--- config.mk ---
export PLATFORM = asap7
export DESIGN_NAME = descriptor_fetch
export DESIGN_NICKNAME = d
export VERILOG_FILES = /design/src/rtl/desc_pkg.sv /design/src/rtl/descriptor_fetch.sv
export SDC_FILE = /design/constraint.sdc
export NUM_CORES = 1
export LEC_CHECK = 0
export ABC_AREA = 1
export BUFFER_PORTS_ARGS = -buffer_cell BUFx3_ASAP7_75t_R
export CORE_MARGIN = 0.75
export CORE_UTILIZATION = 50
export CORNER = TC
export DETAILED_ROUTE_END_ITERATION = 16
export PLACE_DENSITY_LB_ADDON = 0.05
export SYNTH_ARGS = -nofsm -noshare
export SYNTH_HDL_FRONTEND = slang
export SYNTH_SLANG_ARGS = --single-unit
--- constraint.sdc ---
# times in ps, capacitances in fF
create_clock -name clk_i -period 320 [get_ports clk_i]
set_input_delay 16 -clock clk_i [delete_from_list [all_inputs] [get_ports clk_i]]
set_output_delay 16 -clock clk_i [all_outputs]
set_load 5 [all_outputs]
--- src/rtl/desc_pkg.sv ---
// Shared definitions for the descriptor fetch engine.
//   descriptor_t            : packed descriptor as stored in descriptor memory
//                             {src_address[15:0], dst_address[15:0], payload_ptr[31:0]}
//   NUM_DESCRIPTORS_DEFAULT : default number of descriptor slots
//   fetch_state_e           : fetch FSM state encoding
package desc_pkg;

   localparam int unsigned NUM_DESCRIPTORS_DEFAULT = 16;

   typedef struct packed {
      logic [15:0] src_address;
      logic [15:0] dst_address;
      logic [31:0] payload_ptr;
   } descriptor_t;

   typedef enum logic [2:0] {
      ST_IDLE,
      ST_READ,
      ST_WAIT,
      ST_PRESENT,
      ST_DONE
   } fetch_state_e;

endpackage

--- src/rtl/descriptor_fetch.sv ---
// Descriptor fetch engine: reads a run of consecutive descriptor slots
// (wrapping at NUM_DESCRIPTORS) from a synchronous-read memory and presents
// each one downstream with a valid/ready handshake.
//
// Ports
//   clk_i, rst_i            : clock, synchronous active-high reset
//   start_i                 : one-cycle run request (ignored while busy_o)
//   first_idx_i, count_i    : first slot and descriptor count (clamped)
//   busy_o, done_o          : run active / one-cycle end-of-run pulse
//   mem_addr_o, mem_rd_en_o : memory slot address and read strobe
//   mem_*_i                 : memory read data, valid one cycle after strobe
//   desc_valid_o/ready_i    : downstream handshake
//   desc_*_o, desc_idx_o    : registered descriptor fields and slot index
module descriptor_fetch
   import desc_pkg::*;
#(
   parameter int unsigned NUM_DESCRIPTORS = NUM_DESCRIPTORS_DEFAULT,
   parameter int unsigned IDX_W           = $clog2(NUM_DESCRIPTORS)
) (
   input  logic             clk_i,
   input  logic             rst_i,
   input  logic             start_i,
   input  logic [IDX_W-1:0] first_idx_i,
   input  logic [IDX_W:0]   count_i,
   output logic             busy_o,
   output logic             done_o,
   output logic [IDX_W-1:0] mem_addr_o,
   output logic             mem_rd_en_o,
   input  logic [15:0]      mem_src_address_i,
   input  logic [15:0]      mem_dst_address_i,
   input  logic [31:0]      mem_payload_ptr_i,
   output logic             desc_valid_o,
   input  logic             desc_ready_i,
   output logic [15:0]      desc_src_address_o,
   output logic [15:0]      desc_dst_address_o,
   output logic [31:0]      desc_payload_ptr_o,
   output logic [IDX_W-1:0] desc_idx_o
);

   localparam logic [IDX_W:0]   CNT_MAX  = (IDX_W+1)'(NUM_DESCRIPTORS);
   localparam logic [IDX_W:0]   CNT_ONE  = (IDX_W+1)'(1);
   localparam logic [IDX_W-1:0] IDX_LAST = IDX_W'(NUM_DESCRIPTORS - 1);

   fetch_state_e     state_q, state_d;
   logic [IDX_W-1:0] cur_idx_q, cur_idx_d;
   logic [IDX_W:0]   remaining_q, remaining_d;
   logic [IDX_W-1:0] mem_addr_q, mem_addr_d;
   descriptor_t      desc_q, desc_d;
   logic [IDX_W-1:0] desc_idx_q, desc_idx_d;

   logic [IDX_W:0]   count_clamped;
   logic [IDX_W-1:0] next_idx;

   assign count_clamped = (count_i > CNT_MAX) ? CNT_MAX : count_i;
   // Explicit wrap so non-power-of-two slot counts also return to slot 0.
   assign next_idx      = (cur_idx_q == IDX_LAST) ? '0 : cur_idx_q + IDX_W'(1);

   always_ff @(posedge clk_i) begin
      if (rst_i) begin
         state_q     <= ST_IDLE;
         cur_idx_q   <= '0;
         remaining_q <= '0;
         mem_addr_q  <= '0;
         desc_q      <= '0;
         desc_idx_q  <= '0;
      end else begin
         state_q     <= state_d;
         cur_idx_q   <= cur_idx_d;
         remaining_q <= remaining_d;
         mem_addr_q  <= mem_addr_d;
         desc_q      <= desc_d;
         desc_idx_q  <= desc_idx_d;
      end
   end

   always_comb begin
      state_d     = state_q;
      cur_idx_d   = cur_idx_q;
      remaining_d = remaining_q;
      mem_addr_d  = mem_addr_q;
      desc_d      = desc_q;
      desc_idx_d  = desc_idx_q;

      unique case (state_q)
         ST_IDLE: begin
            if (start_i) begin
               if (count_i == '0) begin
                  state_d = ST_DONE;
               end else begin
                  cur_idx_d   = first_idx_i;
                  remaining_d = count_clamped;
                  // Address register is loaded on entry to READ so it is
                  // already valid during the strobe cycle and holds afterwards.
                  mem_addr_d  = first_idx_i;
                  state_d     = ST_READ;
               end
            end
         end
         ST_READ: begin
            state_d = ST_WAIT;
         end
         ST_WAIT: begin
            desc_d.src_address = mem_src_address_i;
            desc_d.dst_address = mem_dst_address_i;
            desc_d.payload_ptr = mem_payload_ptr_i;
            desc_idx_d         = cur_idx_q;
            state_d            = ST_PRESENT;
         end
         ST_PRESENT: begin
            if (desc_ready_i) begin
               remaining_d = remaining_q - CNT_ONE;
               cur_idx_d   = next_idx;
               if (remaining_q == CNT_ONE) begin
                  state_d = ST_DONE;
               end else begin
                  mem_addr_d = next_idx;
                  state_d    = ST_READ;
               end
            end
         end
         ST_DONE: begin
            state_d = ST_IDLE;
         end
         default: begin
            state_d = ST_IDLE;
         end
      endcase
   end

   assign busy_o             = (state_q != ST_IDLE);
   assign done_o             = (state_q == ST_DONE);
   assign mem_rd_en_o        = (state_q == ST_READ);
   assign desc_valid_o       = (state_q == ST_PRESENT);
   assign mem_addr_o         = mem_addr_q;
   assign desc_src_address_o = desc_q.src_address;
   assign desc_dst_address_o = desc_q.dst_address;
   assign desc_payload_ptr_o = desc_q.payload_ptr;
   assign desc_idx_o         = desc_idx_q;

endmodule

Word level (Yosys, flattened, before mapping)
Cells that the tools add are included.
W data, S select, Z words.
{"block": "word_totals", "regBits": 84, "input_bits": 77, "out_inout_bits": 76, "elab_cells": 46}
{"block": "op_classes", "add_sub_neg": 2, "order_cmp": 1, "n_eq_ne": 10, "n_mux": 18, "reduce_logical": 7}
{"operator": "$mux W4", "count": 6}
{"operator": "$mux W5", "count": 4}
{"operator": "$pmux W4 S2", "count": 2}
{"operator": "$mux W3", "count": 4}
{"operator": "$pmux W3 S4", "count": 1}
{"operator": "$pmux W5 S2", "count": 1}
{"operator": "$eq A3 B2 Y1 const B", "count": 2}
{"operator": "$ne A2 B2 Y1 const B", "count": 3}
{"operator": "$eq A5 B1 Y1 const B", "count": 1}
{"operator": "$gt A5 B5 Y1 const B", "count": 1}
{"operator": "$logic_not A5 Y1", "count": 1}
{"operator": "$reduce_and A5 Y1", "count": 1}
{"operator": "$sub A5 B1 Y5 const B", "count": 1}
{"operator": "$add A4 B1 Y4 const B", "count": 1}
{"operator": "$eq A4 B4 Y1 const B", "count": 1}
{"operator": "$reduce_and A4 Y1", "count": 1}
{"operator": "$eq A3 B1 Y1 const B", "count": 1}
{"operator": "$eq A3 B3 Y1 const B", "count": 1}
{"operator": "$logic_not A3 Y1", "count": 1}
{"operator": "$reduce_bool A3 Y1", "count": 1}
{"operator": "$ne A2 B1 Y1 const B", "count": 1}
{"operator": "$reduce_and A2 Y1", "count": 1}
{"operator": "$reduce_bool A2 Y1", "count": 1}

Depth between registers and ports, before layout
{"block": "logic_depth", "ltp_word": 5, "mapped_depth": 9}

Worst setup path after synthesis
No wires, ideal clock.
{"block": "synth_timing", "kind": "reg2reg", "startpoint": "register state_q[1]", "endpoint": "register mem_addr_q[0] (netlist: mem_addr_o[0])", "setup_ps": 21.5, "t_arrival_ps": 234.9, "required_ps": 298.5, "slack_ps": 63.5, "path_stages_with_launch": 10, "path_buffers": 1, "path_cell_list": "DFFHQNx1 -> INVx3 -> NOR2x2 -> NAND2x2 -> NAND2x2 -> INVx3 -> NAND2x2 -> BUFx12f -> OAI21x1 -> AOI21x1"}
{"block": "synth_via", "elab_chain_len": 3}
{"element": "start, declared", "line_no": "descriptor_fetch.sv:44", "rtl": "fetch_state_e state_q, state_d;"}
{"element": "start signal, assigned", "line_no": "descriptor_fetch.sv:67", "rtl": "state_q <= state_d;"}
{"element": "$eq A3 B2 Y1 or $logic_not A3 Y1 (tied branches)", "line_no": "descriptor_fetch.sv:84", "rtl": "unique case (state_q)"}
{"element": "$ne A2 B2 Y1 (no source line) (tied with other cells)"}
{"element": "$reduce_and A5 Y1 (no source line)"}
{"element": "end signal, assigned", "line_no": "descriptor_fetch.sv:70", "rtl": "mem_addr_q <= mem_addr_d;"}
{"element": "end, declared", "line_no": "descriptor_fetch.sv:47", "rtl": "logic [IDX_W-1:0] mem_addr_q, mem_addr_d;"}
Several ways; a longest one is shown, not always the timed one.
A chain may end at the register's enable or synchronous reset.

Worst setup path after layout
{"block": "layout_timing", "startpoint": "register state_q[1]", "endpoint": "register mem_addr_q[2] (netlist: mem_addr_o[2])"}
The elaborated chain is that of the path after synthesis.

==> metrics.cfg <==
[layout]
area_delta_synth_final_pct=58.6
diodes=0
fin_area_um2=87.4
fin_nets=870
drive_gt1_frac=0.684
final_core_util=0.813

[yosys]
ys_top_cells_by_area=DFFHQNx1 (44%), OA21x2 (26%), INVx1 (6.9%)
ys_types=24
ys_warn_count=1
ys_ff_latch=84
syn_area_per_cell_um2=0.127
synthFlopType=DFFHQNx1
yosys.area.top_type=DFFHQNx1
ys_top_cells_by_count=OA21x2 (138), INVx1 (87), DFFHQNx1 (84)
synth_top_cell_area_share=0.445
post-synth-top-count-cell=OA21x2
netlist_instances=435
ys_async_sr_fraction=0
synth_fp_nets=512
synth.yosys.seq_area_share=0.445
netlist_area_um2=55.1

[flow_run]
drv_cap=0

[worst_setup_path]
path_class=reg2reg
cp-start-kind=flop
crit_chain=INVx3 > NOR2x2 > NAND2x2 > NAND2x2 > INVx3 > NAND2x2 > OAI21x1 > AOI21x1 > BUFx2
cpLargestDelayFamily=simple AND/OR/NAND/NOR gates
crit_fanout=18
worst_path_most_repeated_cell=NAND2x2
crit_slowest_cell=DFFHQNx1
crit_buf_inv=3
reg2reg_slack_ps=22
crit_required_ps=376
slowest_delay_ps=85
cp-end-kind=flop
cp.arrival_ps=354

[floorplanning]
die-area_um2=144
core_area_um2=107
dieWidth_um=12.0
top_level_ports=153
start_util=0.512
std_cell_rows=38
fp.dieH_um=12.0

[timing]
tightest_slew_ps=110
fin_crit_sh=0.931
timing.hold.ws_ps=6.14
relSlewSlack=0.656
min_period_ps=298
tns_ps=0
skew_ps=6.86
setup-violations-final=0
finalMaxSlewViolations=0
hold_viol_final=0
grt_setup_unrepaired=false
fmax_mhz=3360

[pwr]
pwr-share-clk=0.178
p_int_w=0.000820
switching_share=0.360
p_total_w=0.00128
ir_worst_vdd_uv=7510
power.switching_w=0.000460
combPwrFrac=0.471
pwr-share-seq=0.351
p_leak_nw=90.7
p_per_area_nw_per_um2=14600

[clocking]
h-tree-depth=3
cts_setup_buffers=0
clock-sinks=84
cts_resized=0
numCtsBuffers=9
clk_latency_ps=69
cts_buffer_depth=2
cts_root_buffer=BUFx2
cts_tree=built
path_clk_slew_ps=45
ctsHoldBuffers=135

[place]
port_buffers=152
place_congestion=0.556
place_area_um2=69.7
dpl.hpwl_um=813

[global_route]
grt_pass1_wl_mm=2.06
grtUsageTotal=0.107
grt_pass1_vias=4725
grt_max_degree=70
grt_overflow=0

[routing]
dr.pass1.iters=5
routed_wl_mm=1.41
vias=5122
drtIter0Drc=52
wl_per_cell_um=1.62
ant_nets=0
drc=0
viasPerCell=5.86

[min_path]
hold_class=in2reg

[run_status]
status=completed

## through the flow
step	setup WS (ps)	cells
6_report	22.0	874
5_1_grt	14.9	874
3_5_place_dp	43.9	647
2_1_floorplan	63.5	435
4_1_cts	35.0	798
3_3_place_gp	49.5	647
## logic make-up after synthesis
logic type / share of synthesized area
DFF: 0.445
and+or+nand+nor: 0.101
AOI/OAI and AO/OA: 0.331
buffers and inverters: 0.111
xor gates and xnor gates: 0.0116
## metal layers
metal	vias up	track usage	wire, µm
M7	-	0	0
M6	0	0	0
M5	0	0.0431	57
M4	90	0.0383	121
M3	323	0.215	721
M2	2611	0.228	512
M1	2098	-	-
## registers in the layout, summed over array words and instances, names as in the netlist
| register | flops |
|---|---|
| state_q | 3 |
| remaining_q | 5 |
| desc_dst_address_o | 16 |
| desc_src_address_o | 16 |
| cur_idx_q | 4 |
| desc_idx_o | 4 |
| mem_addr_o | 4 |
| desc_payload_ptr_o | 32 |
## worst register-to-register path, delay by kind of cell, from the launching register on
kind | cells | stage delay [ps]
buffers and inverters | 3 | 52
AND/OR/NAND/NOR | 4 | 108
AO/OA/AOI/OAI | 2 | 40
flip-flops | 1 | 85
## cell usage in the layout, fill, tap and decap left out, types with 3 or more instances in the layout
cell type,instances
BUFx2,220
BUFx3,156
OA21x2,138
INVx1,85
DFFHQNx1,84
NOR2x1,22
AOI21x1,14
NAND2x1,13
AO21x1,11
OAI21x1,10
AND3x1,5
NAND2x2,5
BUFx6f,5
INVx2,4
INVx3,4
NAND3x1,3
## worst paths after layout
path / start / to / cells after the start
setup / recovery: state_q[1] / mem_addr_o[2] / 9
hold / removal: rst_i / remaining_q[0] / 4
setup reg to reg: state_q[1] / mem_addr_o[2] / 9
hold reg to reg: desc_idx_o[3] / desc_idx_o[3] / 1
## power groups by stage
stage               sequential, W  combinational (W)  clock (W)
CTS                      0.000449           0.000570   0.000230
detailed placement       0.000464           0.000518          0
finish                   0.000449           0.000603   0.000228
global route             0.000452           0.000625   0.000240
global placement         0.000464           0.000514          0
floorplan                0.000461           0.000395          0
## layout make-up
class | instances | area (µm²)
Clock buffer | 12 | 1.74
Clock inverter | 4 | 0.583
Fill cell | 458 | 20.1
Inverter | 91 | 4.10
Multi-Input combinational cell | 235 | 24.5
Sequential cell | 84 | 24.5
Tap cell | 76 | 2.22
Timing Repair Buffer | 372 | 29.8
Power figures use the tool's default switching activity.
